[config.mk]
export PLATFORM = ihp-sg13g2
export DESIGN_NAME = sram_bridge_s16
export DESIGN_NICKNAME = d
export VERILOG_FILES = /design/src/rtl/sram_bridge_pkg.sv /design/src/rtl/sramb_wait_ctr.sv /design/src/rtl/sram_bridge_s16.sv
export SDC_FILE = /design/constraint.sdc
export NUM_CORES = 1
export LEC_CHECK = 0
export BUFFER_PORTS_ARGS = -buffer_cell sg13g2_buf_2
export CORE_ASPECT_RATIO = 0.6
export CORE_MARGIN = 20
export CORE_UTILIZATION = 50
export DETAILED_ROUTE_END_ITERATION = 16
export MAX_ROUTING_LAYER = Metal4
export PLACE_DENSITY = 0.91
export SLEW_MARGIN = 10
export SYNTH_ARGS = -nofsm -noshare
export SYNTH_HDL_FRONTEND = slang
export SYNTH_HIERARCHICAL = 1
export SYNTH_SLANG_ARGS = --single-unit
[constraint.sdc]
create_clock -name clk_i -period 4 [get_ports clk_i]
set_clock_uncertainty 0.1 [all_clocks]
set_input_delay 0.2 -clock clk_i [delete_from_list [all_inputs] [get_ports clk_i]]
set_output_delay 0.2 -clock clk_i [all_outputs]
set_load 0.01 [all_outputs]
[src/rtl/sram_bridge_pkg.sv]
// Shared types and constants for the STEAMER16X4 cellular-RAM bridge.
// State encoding, byte-lane constants and the wait counter width.
package sram_bridge_pkg;

    localparam int WAIT_W = 4;

    localparam logic [1:0] SEL_HI   = 2'b10;
    localparam logic [1:0] SEL_LO   = 2'b01;
    localparam logic [1:0] SEL_WORD = 2'b11;

    typedef enum logic [1:0] {
        ST_IDLE   = 2'd0,
        ST_ACCESS = 2'd1,
        ST_ACK    = 2'd2,
        ST_POST   = 2'd3
    } state_e;

    function automatic logic [15:0] lane_mask(input logic [1:0] sel);
        return {{8{sel[1]}}, {8{sel[0]}}};
    endfunction

endpackage

[src/rtl/sramb_wait_ctr.sv]
// Loadable down-counter with zero flag and synchronous clear,
// used to time how long the SRAM strobes stay asserted.
module sramb_wait_ctr
    import sram_bridge_pkg::*;
#(
    parameter int W = WAIT_W
) (
    input  logic         clk_i,
    input  logic         res_i,
    input  logic         clr_i,
    input  logic         load_i,
    input  logic [W-1:0] load_val_i,
    input  logic         dec_i,
    output logic         zero_o
);

    logic [W-1:0] cnt_q;
    logic [W-1:0] cnt_d;

    always_comb begin
        cnt_d = cnt_q;
        if (clr_i) begin
            cnt_d = '0;
        end else if (load_i) begin
            cnt_d = load_val_i;
        end else if (dec_i && (cnt_q != '0)) begin
            cnt_d = cnt_q - 1'b1;
        end
    end

    always_ff @(posedge clk_i) begin
        if (res_i) begin
            cnt_q <= '0;
        end else begin
            cnt_q <= cnt_d;
        end
    end

    assign zero_o = (cnt_q == '0);

endmodule

[src/rtl/sram_bridge_s16.sv]
// Wishbone-classic responder driving the Nexys2 16-bit cellular RAM.
// Define SRAMB_POSTED_WRITE_EN to acknowledge writes early (posted).
module sram_bridge_s16
    import sram_bridge_pkg::*;
#(
    parameter int WAIT_STATES = 4,
    parameter int RAM_ADR_HI  = 23
) (
    input  logic                  clk_i,
    input  logic                  res_i,
    input  logic [14:0]           adr_i,
    input  logic                  we_i,
    input  logic                  cyc_i,
    input  logic                  stb_i,
    input  logic [1:0]            sel_i,
    input  logic                  vda_i,
    input  logic                  vpa_i,
    input  logic [15:0]           dat_i,
    output logic                  ack_o,
    output logic [15:0]           dat_o,
    output logic [RAM_ADR_HI-1:0] sram_adr_o,
    output logic                  sram_ce_n_o,
    output logic                  sram_oe_n_o,
    output logic                  sram_we_n_o,
    output logic                  sram_ub_n_o,
    output logic                  sram_lb_n_o,
    output logic [15:0]           sram_dq_o,
    output logic                  sram_dq_oe_o,
    input  logic [15:0]           sram_dq_i
);

`ifdef SRAMB_POSTED_WRITE_EN
    localparam logic POSTED = 1'b1;
`else
    localparam logic POSTED = 1'b0;
`endif

    state_e      state_q, state_d;
    logic [14:0] adr_q, adr_d;
    logic        we_q, we_d;
    logic [1:0]  sel_q, sel_d;
    logic [15:0] wdat_q, wdat_d;
    logic        posted_q, posted_d;
    logic        abort_q, abort_d;
    logic        ack_q, ack_d;
    logic [15:0] dat_q, dat_d;
    logic        ce_n_q, ce_n_d;
    logic        oe_n_q, oe_n_d;
    logic        we_n_q, we_n_d;
    logic        ub_n_q, ub_n_d;
    logic        lb_n_q, lb_n_d;
    logic        dq_oe_q, dq_oe_d;
    logic [1:0]  dbg_unused_q;

    logic req;
    logic capture;
    logic cnt_load;
    logic cnt_dec;
    logic cnt_clr;
    logic cnt_zero;

    assign req = cyc_i & stb_i;

    sramb_wait_ctr #(
        .W(WAIT_W)
    ) u_wait_ctr (
        .clk_i     (clk_i),
        .res_i     (res_i),
        .clr_i     (cnt_clr),
        .load_i    (cnt_load),
        .load_val_i(WAIT_W'(WAIT_STATES)),
        .dec_i     (cnt_dec),
        .zero_o    (cnt_zero)
    );

    always_comb begin
        state_d  = state_q;
        adr_d    = adr_q;
        we_d     = we_q;
        sel_d    = sel_q;
        wdat_d   = wdat_q;
        posted_d = posted_q;
        abort_d  = abort_q;
        ack_d    = 1'b0;
        dat_d    = dat_q;
        ce_n_d   = ce_n_q;
        oe_n_d   = oe_n_q;
        we_n_d   = we_n_q;
        ub_n_d   = ub_n_q;
        lb_n_d   = lb_n_q;
        dq_oe_d  = dq_oe_q;
        capture  = 1'b0;
        cnt_load = 1'b0;
        cnt_dec  = 1'b0;
        cnt_clr  = 1'b0;

        unique case (state_q)
            ST_IDLE: begin
                if (req) begin
                    capture  = 1'b1;
                    cnt_load = 1'b1;
                    adr_d    = adr_i;
                    we_d     = we_i;
                    sel_d    = sel_i;
                    wdat_d   = dat_i;
                    posted_d = POSTED & we_i;
                    abort_d  = 1'b0;
                    ce_n_d   = 1'b0;
                    ub_n_d   = ~sel_i[1];
                    lb_n_d   = ~sel_i[0];
                    oe_n_d   = we_i;
                    we_n_d   = ~we_i;
                    dq_oe_d  = we_i;
                    state_d  = (POSTED && we_i) ? ST_POST : ST_ACCESS;
                end
            end
            ST_POST, ST_ACCESS: begin
                // A posted write acknowledges on leaving POST; the SRAM
                // cycle then keeps running with no further bus dependency.
                if (state_q == ST_POST) begin
                    ack_d = 1'b1;
                end
                if (state_q == ST_ACCESS && !req && !posted_q) begin
                    abort_d = 1'b1;
                end
                if (cnt_zero) begin
                    state_d = ST_ACK;
                    ce_n_d  = 1'b1;
                    oe_n_d  = 1'b1;
                    we_n_d  = 1'b1;
                    if (state_q == ST_ACCESS && !posted_q &&
                        !abort_q && req) begin
                        ack_d = 1'b1;
                        if (!we_q) begin
                            dat_d = sram_dq_i & lane_mask(sel_q);
                        end
                    end
                end else begin
                    cnt_dec = 1'b1;
                    state_d = ST_ACCESS;
                end
            end
            ST_ACK: begin
                state_d = ST_IDLE;
                ub_n_d  = 1'b1;
                lb_n_d  = 1'b1;
                dq_oe_d = 1'b0;
                cnt_clr = 1'b1;
            end
            default: begin
                state_d = ST_IDLE;
            end
        endcase
    end

    always_ff @(posedge clk_i) begin
        if (res_i) begin
            state_q  <= ST_IDLE;
            adr_q    <= '0;
            we_q     <= 1'b0;
            sel_q    <= '0;
            wdat_q   <= '0;
            posted_q <= 1'b0;
            abort_q  <= 1'b0;
            ack_q    <= 1'b0;
            dat_q    <= '0;
            ce_n_q   <= 1'b1;
            oe_n_q   <= 1'b1;
            we_n_q   <= 1'b1;
            ub_n_q   <= 1'b1;
            lb_n_q   <= 1'b1;
            dq_oe_q  <= 1'b0;
        end else begin
            state_q  <= state_d;
            adr_q    <= adr_d;
            we_q     <= we_d;
            sel_q    <= sel_d;
            wdat_q   <= wdat_d;
            posted_q <= posted_d;
            abort_q  <= abort_d;
            ack_q    <= ack_d;
            dat_q    <= dat_d;
            ce_n_q   <= ce_n_d;
            oe_n_q   <= oe_n_d;
            we_n_q   <= we_n_d;
            ub_n_q   <= ub_n_d;
            lb_n_q   <= lb_n_d;
            dq_oe_q  <= dq_oe_d;
        end
    end

    // Access qualifiers are kept only for probing with a logic analyser.
    always_ff @(posedge clk_i) begin
        if (res_i) begin
            dbg_unused_q <= '0;
        end else if (capture) begin
            dbg_unused_q <= {vda_i, vpa_i};
        end
    end

    assign ack_o        = ack_q;
    assign dat_o        = dat_q;
    assign sram_adr_o   = {{(RAM_ADR_HI - 15){1'b0}}, adr_q};
    assign sram_ce_n_o  = ce_n_q;
    assign sram_oe_n_o  = oe_n_q;
    assign sram_we_n_o  = we_n_q;
    assign sram_ub_n_o  = ub_n_q;
    assign sram_lb_n_o  = lb_n_q;
    assign sram_dq_o    = wdat_q;
    assign sram_dq_oe_o = dq_oe_q;

endmodule

[ihp-sg13g2_excerpts/config.mk]
# Some lines of ihp-sg13g2/config.mk
# The design's config.mk overrides what is set with ?=.
export DONT_USE_CELLS += \
sg13g2_lgcp_1 \
sg13g2_sighold \
sg13g2_slgcp_1 \
sg13g2_dfrbp_2
export IO_PLACER_V ?= Metal2
export IO_PLACER_H ?= Metal3
export CORE_MARGIN ?= 17.5
export PLACE_DENSITY ?= 0.65
export MIN_ROUTING_LAYER    ?= Metal2
export MAX_ROUTING_LAYER    ?= Metal5
[ihp-sg13g2_excerpts/tech.lef]
# Some lines of ihp-sg13g2/lef/sg13g2_tech.lef
LAYER Metal2
  TYPE ROUTING ;
  DIRECTION VERTICAL ;
  PITCH 0.48 ;
  WIDTH 0.20 ;
END Metal2
LAYER Metal3
  TYPE ROUTING ;
  DIRECTION HORIZONTAL ;
  PITCH 0.42 ;
  WIDTH 0.20 ;
END Metal3
LAYER Metal4
  TYPE ROUTING ;
  DIRECTION VERTICAL ;
  PITCH 0.48 ;
  WIDTH 0.20 ;
END Metal4
LAYER Metal5
  TYPE ROUTING ;
  DIRECTION HORIZONTAL ;
  PITCH 0.42 ;
  WIDTH 0.20 ;
END Metal5
# Some lines of ihp-sg13g2/lef/sg13g2_stdcell.lef
SITE CoreSite
  CLASS CORE ;
  SIZE 0.48 BY 3.78 ;
END CoreSite
[ihp-sg13g2_excerpts/setRC.tcl]
# Some lines of ihp-sg13g2/setRC.tcl
# Resistance in kohm and capacitance in pF, per um of wire. Final timing uses extracted values instead.
set_layer_rc -layer Metal2 -resistance 2.53519E-03 -capacitance 1.69121E-04
set_layer_rc -layer Metal3 -resistance 1.54329E-03 -capacitance 1.82832E-04
set_layer_rc -layer Metal4 -resistance 6.31424E-04 -capacitance 1.66454E-04
set_layer_rc -layer Metal5 -resistance 6.84051E-04 -capacitance 8.57431E-05
set_wire_rc -signal -resistance 2.07259E-03 -capacitance 1.73072E-04
set_wire_rc -clock -resistance 2.48603E-03 -capacitance 1.44812E-04
[ihp-sg13g2_excerpts/cells.lib]
/* Parts of the Liberty data used for synthesis and timing (excerpt, values as in the source).
   Cells: for some kinds of gate, the type with the most total area after synthesis of run 1. Some
   cells of the worst setup path after synthesis of run 1 are included. Some of that path's arcs
   have their delay table, with only the index points near the path's slews and loads. Other cells,
   attributes and tables are omitted. */
/* ihp-sg13g2/lib/sg13g2_stdcell_typ_1p20V_25C.lib */
library (sg13g2_stdcell_typ_1p20V_25C) {
  delay_model : table_lookup;
  capacitive_load_unit (1,pf);
  leakage_power_unit : "1pW";
  time_unit : "1ns";
  voltage_unit : "1V";
  nom_temperature : 25;
  nom_voltage : 1.2;
  operating_conditions (sg13g2_stdcell_typ_1p20V_25C) {
    process : 1;
    temperature : 25;
    voltage : 1.2;
  }
  lu_table_template (TIMING_DELAY_7x7ds1) {
    variable_1 : input_net_transition;
    variable_2 : total_output_net_capacitance;
  }
  cell (sg13g2_a21oi_1) {
    area : 9.072;
    cell_leakage_power : 114.477;
    pin (Y) {
      direction : "output";
      function : "!((A1*A2)+B1)";
    }
    pin (A1) {
      direction : "input";
      capacitance : 0.00301392;
    }
    pin (A2) {
      direction : "input";
      capacitance : 0.00304949;
    }
    pin (B1) {
      direction : "input";
      capacitance : 0.00287829;
    }
  }
  cell (sg13g2_dfrbpq_1) {
    area : 48.9888;
    cell_leakage_power : 510.516;
    pin (Q) {
      direction : "output";
      function : "IQ";
      timing () {
        related_pin : "CLK";
        timing_sense : non_unate;
        timing_type : rising_edge;
        cell_fall (TIMING_DELAY_7x7ds1) {
          index_1 ("0.0186, 0.0966");
          index_2 ("0.001, 0.0234, 0.039");
          values ( \
            "0.154285, 0.209118, 0.243731", \
            "0.191894, 0.246853, 0.281603" \
          );
        }
      }
    }
    pin (CLK) {
      direction : "input";
      capacitance : 0.00276968;
    }
    pin (D) {
      direction : "input";
      capacitance : 0.00141962;
    }
    pin (RESET_B) {
      direction : "input";
      capacitance : 0.00508666;
    }
    ff (IQ,IQN) {
      clear : "RESET_B'";
      clocked_on : "CLK";
      next_state : "D";
    }
  }
  cell (sg13g2_inv_1) {
    area : 5.4432;
    pin (Y) {
      direction : "output";
      function : "!(A)";
      timing () {
        related_pin : "A";
        timing_sense : negative_unate;
        timing_type : combinational;
        cell_rise (TIMING_DELAY_7x7ds1) {
          index_1 ("0.0186, 0.0966, 0.174");
          index_2 ("0.001, 0.0234");
          values ( \
            "0.0205647, 0.0848969", \
            "0.0398334, 0.127379", \
            "0.0494593, 0.16103" \
          );
        }
      }
    }
    pin (A) {
      direction : "input";
      capacitance : 0.00286745;
    }
  }
  cell (sg13g2_mux2_1) {
    area : 18.144;
    cell_leakage_power : 246.339;
    pin (X) {
      direction : "output";
      function : "(!S*A0)+(S*A1)";
    }
    pin (A0) {
      direction : "input";
      capacitance : 0.00278055;
    }
    pin (A1) {
      direction : "input";
      capacitance : 0.00288461;
    }
    pin (S) {
      direction : "input";
      capacitance : 0.00505031;
    }
  }
  cell (sg13g2_nand2b_1) {
    area : 9.072;
    pin (Y) {
      direction : "output";
      function : "!(!A_N*B)";
      timing () {
        related_pin : "B";
        timing_sense : negative_unate;
        timing_type : combinational;
        cell_fall (TIMING_DELAY_7x7ds1) {
          index_1 ("0.0186, 0.0966");
          index_2 ("0.001, 0.0234");
          values ( \
            "0.0378554, 0.132506", \
            "0.0611691, 0.167966" \
          );
        }
      }
    }
    pin (A_N) {
      direction : "input";
      capacitance : 0.00224218;
    }
    pin (B) {
      direction : "input";
      capacitance : 0.00302537;
    }
  }
  cell (sg13g2_nor4_2) {
    area : 21.7728;
    pin (Y) {
      direction : "output";
      function : "!(A+B+C+D)";
      timing () {
        related_pin : "D";
        timing_sense : negative_unate;
        timing_type : combinational;
        cell_rise (TIMING_DELAY_7x7ds1) {
          index_1 ("0.0186, 0.0966, 0.174");
          index_2 ("0.001, 0.0468");
          values ( \
            "0.0622659, 0.339914", \
            "0.0865372, 0.365531", \
            "0.10441, 0.392836" \
          );
        }
      }
    }
    pin (A) {
      direction : "input";
      capacitance : 0.00575888;
    }
    pin (B) {
      direction : "input";
      capacitance : 0.00571716;
    }
    pin (C) {
      direction : "input";
      capacitance : 0.00567206;
    }
    pin (D) {
      direction : "input";
      capacitance : 0.00553397;
    }
  }
  cell (sg13g2_o21ai_1) {
    area : 9.072;
    cell_leakage_power : 126.64;
    pin (Y) {
      direction : "output";
      function : "!((A1+A2)*B1)";
    }
    pin (A1) {
      direction : "input";
      capacitance : 0.00337155;
    }
    pin (A2) {
      direction : "input";
      capacitance : 0.0033406;
    }
    pin (B1) {
      direction : "input";
      capacitance : 0.00320963;
    }
  }
  cell (sg13g2_or4_1) {
    area : 14.5152;
    pin (X) {
      direction : "output";
      function : "(A+B+C+D)";
      timing () {
        related_pin : "B";
        timing_sense : positive_unate;
        timing_type : combinational;
        cell_fall (TIMING_DELAY_7x7ds1) {
          index_1 ("0.0186, 0.0966, 0.174");
          index_2 ("0.001, 0.0234");
          values ( \
            "0.181325, 0.268258", \
            "0.207851, 0.294941", \
            "0.227657, 0.315357" \
          );
        }
      }
    }
    pin (A) {
      direction : "input";
      capacitance : 0.00258785;
    }
    pin (B) {
      direction : "input";
      capacitance : 0.00249715;
    }
    pin (C) {
      direction : "input";
      capacitance : 0.00246439;
    }
    pin (D) {
      direction : "input";
      capacitance : 0.00238229;
    }
  }
}
## Use of the excerpt's cells after synthesis of run 1

Instances and area:

| library cell | count | area of all instances (um^2) |
|---|---|---|
| dfrbpq_1 | 64 | 3135.3 |
| mux2_1 | 20 | 362.9 |
| a21oi_1 | 38 | 344.7 |
| o21ai_1 | 34 | 308.4 |
| inv_1 | 11 | 59.9 |
| nand2b_1 | 4 | 36.3 |
| nor4_2 | 1 | 21.8 |
| or4_1 | 1 | 14.5 |
| other types (18) | 147 | 1393.3 |
| total | 320 | 5677.1 |

## Worst setup path after synthesis of run 1, arc by arc

OpenSTA, ideal clock, no wires.

| launch | value |
|---|---|
| path kind | flip-flop to flip-flop |
| launch clock arrival | 0.0000 ns |

Arc by arc:

| library cell | pins | edge in and out | input slew (ns) | output load (pF) | cell delay (ns) |
|---|---|---|---|---|---|
| dfrbpq_1 | CLK to Q | rise to fall | 0.0000 | 0.0132 | 0.1752 |
| or4_1 | B to X | fall to fall | 0.0496 | 0.0085 | 0.2211 |
| inv_1 | A to Y | fall to rise | 0.0597 | 0.0126 | 0.0704 |
| nand2b_1 | B to Y | rise to fall | 0.0652 | 0.0054 | 0.0716 |
| nor4_2 | D to Y | fall to rise | 0.0497 | 0.0393 | 0.3045 |
| buf_8 | A to X | rise to rise | 0.3828 | 0.0510 | 0.1843 |
| mux2_1 | S to X | rise to fall | 0.0530 | 0.0014 | 0.1546 |

| end of the path | value |
|---|---|
| data arrival time | 1.1817 ns |
| data required time | 3.7783 ns |
| slack | 2.5965 ns |

==> flow_results.org, run 1 <==
** Floorplanning
- Pin placement for this block handled between 100 and 150 I/O pins.
- Number of tapcells :: 0
- The initial utilization of the core area, before any placement, comes to 52.1%.
- Floorplan Core Area :: about 11,000 um^2
- The floorplan has 21 rows.
- The floorplan step set the die width to 178 um.
- Total die area :: approximately 22,000 um^2
- The die is around 120 um tall.

** Placed design
- At the end of routability-driven placement, the weighted congestion stood at ~0.7.
- The placed instances occupy a cell area of ~7200 um^2.
- Summed over all nets, the half-perimeter wirelength after detailed placement is approximately 11,000 um.
- Port Buffer Count :: 107

** Run
- Across the run, the number of max-cap violations was 0.

** Finish
- Share of the core filled with cells :: ~74%
- Cells with a size suffix above 1 make up 22.9% of the layout.
- Relative area change from synthesis to final layout :: 41.8%
- Most frequent standard cell in the layout excluding fill and tap cells :: buf_2
- Final layout net count :: roughly 610
- The top cell types in the final layout, fill and taps aside, are buf_2 (107), tiehi (65), dfrbpq_1 (64).
- The repair_antennas step left the layout with diodes totalling 0.
- Final standard cell area without fillers :: between 8000 and 9000 um^2
- Filler cells :: between 400 and 500

** Logic synthesis
- The most used flip-flop cell after synthesis is dfrbpq_1.
- FF+latch count, synth :: 64
- Ys Warns :: 4
- Mean instance size in the synthesized netlist :: around 18 um^2
- Cell area after technology mapping :: around 5700 um^2
- In this run, distinct cell masters in the synthesized netlist total 26.
- For this run, the register share of the synthesized area comes to about 55%.
- Synthesis handed over a netlist of 320 instances.

** Routing
- DR pass1 iterations :: 4
- Detail Route Antenna Nets :: 0
- Number of violations reported at the end of detailed-routing iteration 0 :: ~120
- In the routed layout, each cell is associated on average with a via count of between 5 and 6.
- Count of vias placed by the detailed router :: just under 3k
- In the routed design, unresolved DRC markers number 0.
- Routed WL per cell :: about 26 um
- Total wire length :: between 10,000 and 15,000 um

** Run status
- The flow ran to the end, but the final reports show violations.
- Violations in the final reports :: max-fanout violations

** Power
- Worst supply voltage drop on vdd :: ~5.4 mV
- For this design the ratio of total power to cell area is between 150 and 200 nW/um^2.
- Leakage power figure :: roughly 230 nW

** Timing
- The count of final hold-check violations is 0.
- Max-Slew Margin vs Limit :: 89.7%
- Total negative setup slack :: 0 ns
- Static timing analysis puts the maximum clock frequency at between 0.5 and 0.6 GHz.
- Max-fanout violation count :: 1
- Final setup violation count :: 0
- The number of slew-limit violations in the final report was 0.
- Setup repair after global routing left no endpoint under its margin.
- Portion of the clock cycle consumed by the worst path in the final layout :: around 44%
- At the pin with the least slew margin, the transition time is ~0.26 ns.
- Time the worst path needs with I/O delays and setup :: between 1.5 and 2 ns

** Clock network
- Number of cells upsized or downsized after cts :: 0
- Buffers inserted during clock tree synthesis total 17.
- Once the clock tree was built, the setup fixing pass inserted 0 buffers.
- Clock tree from TritonCTS :: built
- Number of clock sinks :: 64
- For the worst-skew pair, the clock arrives at the later sink with an insertion delay of between 0.3 and 0.4 ns.
- Root buffer cell :: buf_4
- Number of buffers on the longest clock path :: 2
- CTS built an H-tree with a depth of 4.
- Clock-pin slew of the registers on the worst-case setup and hold paths :: approximately 0.030 ns

** Critical path
- Arrival time of the worst setup path :: 1.87 ns
- In this run the worst path has a maximum fanout of 8.
- The worst setup path is of the reg -> reg kind.
- Required time at the worst-slack endpoint :: just over 4 ns
- Setup crit start kind :: register
- STA classifies the critical path endpoint as a register.

** Global route
- Total grt overflow :: 0
- Initial antenna violation count :: 0
- Metal2 capacity usage during global routing :: 22.4%
- Global routing consumed, on the Metal4 layer, 0% of the routing resources.
- Entering global routing, the biggest net connects 17 pins.
- Global routing used between 10% and 20% of the available Metal3 tracks.
- The first global-routing pass estimated between 20,000 and 25,000 um of wire.
- Overall Global Routing Usage :: around 12%
- Number of global-route vias before repair :: around 3k
- The global routing stage identified its most utilized layer as Metal2.

** Worst hold path
- Worst min-delay path class :: in -> reg
[synth_stat cells (all sizes together), types with 3 or more instances]
master | count | area, um^2
nand2 | 4 | 29.0
and2 | 4 | 36.3
a221oi | 6 | 87.1
mux2 | 20 | 363
dfrbpq | 64 | 3140
nor2 | 8 | 58.1
inv | 11 | 59.9
a22oi | 3 | 32.5
buf | 34 | 278
o21ai | 34 | 308
a21o | 4 | 50.8
a21oi | 38 | 345
and3 | 15 | 191
nor2b | 30 | 276
nand3 | 31 | 281
nand2b | 4 | 36.3
[power by group]
| part | internal (mW) | switching, mW |
|---|---|---|
| clock network | 0.301 | 0.172 |
| logic | 0.0672 | 0.0769 |
| registers | 0.893 | 0.0113 |
[registers in the layout, indices dropped and copies added (netlist names)]
signal            count
we_q                  1
sram_ub_n_o           1
sram_we_n_o           1
dat_o                16
sram_dq_o            16
sram_oe_n_o           1
sram_lb_n_o           1
state_q               2
sram_ce_n_o           1
sel_q                 2
sram_dq_oe_o          1
u_wait_ctr/cnt_q      4
ack_o                 1
abort_q               1
adr_q                15
[worst max-delay path, stage by stage, from the launching register on]
cell,delay [ns]
dfrbpq_1,0.21
or4_1,0.24
inv_1,0.11
nand2b_1,0.10
nor4_2,0.20
buf_1,0.25
buf_1,0.24
mux2_1,0.21
[final timing paths]
| check | startpoint | end | slack [ns] | depth (start not counted) |
|---|---|---|---|---|
| worst max-delay path | u_wait_ctr/cnt_q[0] | dat_o[1] | 2.24 | 7 |
| worst min register to register | adr_q[3] | adr_q[3] | 0.21 | 2 |
| worst min-delay path | adr_i[13] | adr_q[13] | 0.03 | 3 |
| worst max register to register | u_wait_ctr/cnt_q[0] | dat_o[1] | 2.24 | 7 |
[cell families after synthesis]
logic type             count (synthesis)  share of synthesized area [%]
and+or+nand+nor                      103                           17.5
AOI/OAI and AO/OA                     85                           14.5
DFF                                   64                           55.2
buffers and inverters                 45                           5.94
muxes                                 20                           6.39
other                                  3                          0.384
[metal layers]
metal	up-vias	part of all wire [%]	wire length, um
Metal5	-	0	0
Metal4	0	2.3	326
Metal3	59	44	6180
Metal2	1357	54	7580
Metal1	1546	-	-
[cell type report]
type	count	area [um^2]	share of cell area (%)
Multi-Input combinational cell	208	2180	27.1
Sequential cell	64	3140	38.9
Inverter	11	59.9	0.744
Timing Repair Buffer	174	1730	21.5
Clock buffer	17	392	4.87
Tie cell	76	552	6.85
[per-stage QoR]
stage	hold WS, ns	setup WS, ns	power, mW	instances
final	0.0330	2.24	1.52	550
after global routing	0.00612	2.15	1.57	550
after CTS	0.0115	2.23	1.53	549
after detailed placement	0.201	2.25	1.03	503
after global placement	0.194	2.29	1.03	503
after floorplan	0.195	2.60	0.981	393
[timing repair]
action	4_1_cts	5_1_grt
endpoints found under the hold margin	29	1
setup endpoints to repair	0	0
hold buffers	29	1
No activity file was read; power rests on OpenSTA's default activity.
==> run 2: changes to the inputs <==
--- a/config.mk
+++ b/config.mk
@@ -8,10 +8,10 @@
 export BUFFER_PORTS_ARGS = -buffer_cell sg13g2_buf_2
 export CORE_ASPECT_RATIO = 0.6
 export CORE_MARGIN = 20
-export CORE_UTILIZATION = 50
+export CORE_UTILIZATION = 46
 export DETAILED_ROUTE_END_ITERATION = 16
 export MAX_ROUTING_LAYER = Metal4
-export PLACE_DENSITY = 0.91
+export PLACE_DENSITY = 0.89
 export SLEW_MARGIN = 10
 export SYNTH_ARGS = -nofsm -noshare
 export SYNTH_HDL_FRONTEND = slang
==> constraint.sdc (replaced) <==
create_clock -name clk_i -period 1.41 [get_ports clk_i]
set_clock_uncertainty 0.1 [all_clocks]
set_input_delay 0.0705 -clock clk_i [delete_from_list [all_inputs] [get_ports clk_i]]
set_output_delay 0.0705 -clock clk_i [all_outputs]
set_load 0.01 [all_outputs]
==> run 2 against run 1 <==
Effect of this change: the run ends with max-fanout violations, negative setup slack unresolved; total power rose to 3.6 times the previous value; wire length increased by 14%; global-route usage increased by 0.97 points; register-to-register slack got worse by 2.2 ns.
==> flow_results.org, run 2 (synthesis gave the netlist of run 1 again) <==
** Run status
- Outcome :: complete, but fails checks
- The final reports fail on max-fanout violations, negative setup slack.

** Routing
- DR pass1 iterations :: 4
- Dividing the detail-routed wire length by the instance count gives around 27 um.
- In this run, the number of DRC markers left after iteration 0 of detailed routing was 221.
- Vias/cell :: 5.61
- For this block, the via count after detailed routing is around 3.3k.
- For this run, design rule violations remaining after detail routing come to 0.
- Detail Route Antenna Nets :: 0
- Total wire length :: approximately 16,000 um

** Timing
- Portion of the clock cycle consumed by the worst path in the final layout :: 100%
- Final setup violation count :: 1
- The max-fanout violation count came to 1.
- Tightest Pin Transition :: around 0.36 ns
- Slack of the critical path :: -0.00373 ns
- Measured against its own limit, the worst slew margin works out to ~86%.
- Max Clk Rate :: 0.707 GHz
- For the finished layout, the period the worst path requires is ~1.4 ns.
- Total negative setup slack :: -0.00373 ns
- The number of slew-limit violations in the final report came to 0.
- Across all hold checks on the routed design, the worst slack comes to between 0.2 and 0.25 ns.
- The count of final hold-check violations came to 0.

** Worst hold path
- The worst hold path belongs to the class reg -> reg.
- The path with the worst hold slack has its endpoint at sram_dq_o[11].
- Worst hold path stage count :: 2
- Startpoint of the lowest-slack hold path :: sram_dq_o[11]

** Finish
- The filler cells instantiated in the layout total between 400 and 500.
- Final layout net count :: ~640
- Number of diodes added for antenna fixing :: 0
- Relative to the synthesized area, the layout overhead comes to 57.0%.
- Most frequent standard cell in the layout excluding fill and tap cells :: buf_2
- Most frequent cells in the layout :: buf_2 (114), tiehi (65), dfrbpq_1 (61)
- After routing the design area is about 9000 um^2.
- Share of cells above drive strength 1 :: around a quarter

** Critical path
- Arrival time of the worst setup path :: between 1 and 1.5 ns
- Critical-path cell list :: dlygate4sd3_1 > buf_2 > nand3b_1 > nor2_1 > a21o_1 > a21oi_1 > a221oi_1
- Critical path buffers and inverters :: 2
- At the worst endpoint, the required time is 1.44 ns.
- Largest fanout on the critical path :: 8
- In this run the critical register-to-register path is captured at u_wait_ctr/cnt_q[2].
- The worst register-to-register path begins at state_q[1].
- Crit path capture type :: register
- Standard cell with the maximum stage delay on the critical path :: dlygate4sd3_1
- Counting cells, the worst reg-to-reg path comes to 5.
- By startpoint and endpoint, the worst setup path is classified as in -> reg.
- Setup slack of the most critical reg-to-reg path :: around 0.03 ns
- Setup crit start kind :: input pin
- Delay contributed by the slowest stage of the critical path :: around 0.36 ns
- Cell type group with the largest total delay on the critical path :: simple AND/OR/NAND/NOR gates

** Floorplanning
- Number of standard-cell rows in the floorplan :: 22
- approximately 120 I/O pins were placed.
- Die span in y :: about 130 um
- Number of tapcells :: 0
- Floorplan Core Area :: between 10,000 and 15,000 um^2
- For this configuration, the core starts out at a cell density of 47.7%.
- Die outline width :: ~180 um
- The floorplan step defined a die boundary enclosing between 20,000 and 25,000 um^2.

** Global route
- The number of antenna violations at the first check in global routing was 0.
- Pin count of the biggest net entering global routing :: 17
- Global-route wire length before repair :: ~24,000 um
- Global routing consumed, over all layers together, 13.1% of the routing resources.
- The via count of the first global-routing pass came to around 3.3k.
- Summed over all layers, the global routing overflow is 0.

** Clock network
- Clock latency of the later-clocked register in the worst-skew pair :: a little under 0.3 ns
- Clock-pin slew of the registers on the worst-case setup and hold paths :: 0.03 ns
- In this run the number of H-tree levels came out at 4.
- TritonCTS built the clock tree.
- Number of buffers on the longest clock path :: 2
- Counting every sink on the clock net gives 64.
- The tree is rooted in a buf_8.
- Number of buffers created by CTS :: 17

** Run
- Across the run, the number of max-cap violations was 0.

** Power
- Total power per unit cell area :: between 600 and 700 nW/um^2
- After layout, the design draws a total of 5.40 mW.
- Worst supply voltage drop on vdd :: 24.3 mV
- Summed over all cells, the static leakage comes to about 270 nW.

** Placed design
- Final weighted congestion of routability-driven global placement :: roughly 0.7
- The wire-length estimate of the detail-placed layout is between 10,000 and 15,000 um.
- Placement-stage cell area :: 7220 um^2
- Port Buffer Count :: between 100 and 150
-- run 2: changes by cell type in the layout (fill, tap and decap cells not counted) --
cell           before  now
dlygate4sd3_1      30   55
buf_2             107  114
buf_16              0   16
inv_1              11    9
dfrbpq_2            0    3
buf_8              16    2
inv_2               0    2
buf_4               1    0
dfrbpq_1           64   61
-- run 2: power by group --
group	internal, mW	total [mW]	switching [mW]
registers	2.54	2.58	0.0364
logic	0.240	0.478	0.237
clock network	1.69	2.35	0.657
-- run 2: repair_timing --
item                                   in CTS  in global routing
setup buffers                               1                  3
resized for setup                           0                  9
hold buffers                               55                  0
pin swaps                                   0                  3
endpoints found under the hold margin      55                  0
setup endpoints to repair                   1                 32
-- run 2: how the worst max path moves through the flow --
stage	from	slack, ns	cells after the start	endpoint
after floorplan	u_wait_ctr/cnt_q[0]	0.007	6	dat_o[10]
after global placement	u_wait_ctr/cnt_q[0]	0.11	6	dat_o[11]
after detailed placement	u_wait_ctr/cnt_q[0]	0.05	6	dat_o[14]
after CTS	u_wait_ctr/cnt_q[1]	0.01	6	dat_o[11]
after global routing	cyc_i	-0.07	7	u_wait_ctr/cnt_q[2]
final	stb_i	-0.004	7	u_wait_ctr/cnt_q[2]
-- run 2: final cells by class --
type	instances	area (um^2)	area share (%)
clock buffers	17	749	8.41
tie cells	76	552	6.19
multi-input cells	208	2180	24.5
inverters	11	63.5	0.713
flip-flops and latches	64	3140	35.2
repair buffers	207	2220	25.0
-- run 2: stage by stage --
stage               worst slack [ns]  utilization [%]  cells
floorplan                    0.00654                -    393
global placement               0.106             60.7    507
detailed placement            0.0456             60.7    507
CTS                           0.0145             74.6    580
global route                 -0.0712             74.9    583
finish                      -0.00373             74.9    583
-- run 2: worst min-delay path, cell delays in order, from the launching register on --
cell	delay, ns
dfrbpq_1	0.18
o21ai_1	0.04
a21oi_1	0.05
-- run 2: layer usage --
metal,up-vias,wire length (um),part of all wire (%),global-route usage (%)
Metal1,1611,-,-,-
Metal3,155,6660,42,13.8
Metal2,1503,8300,52,24.5
Metal5,-,0,0,-
Metal4,0,1060,6.6,0.836
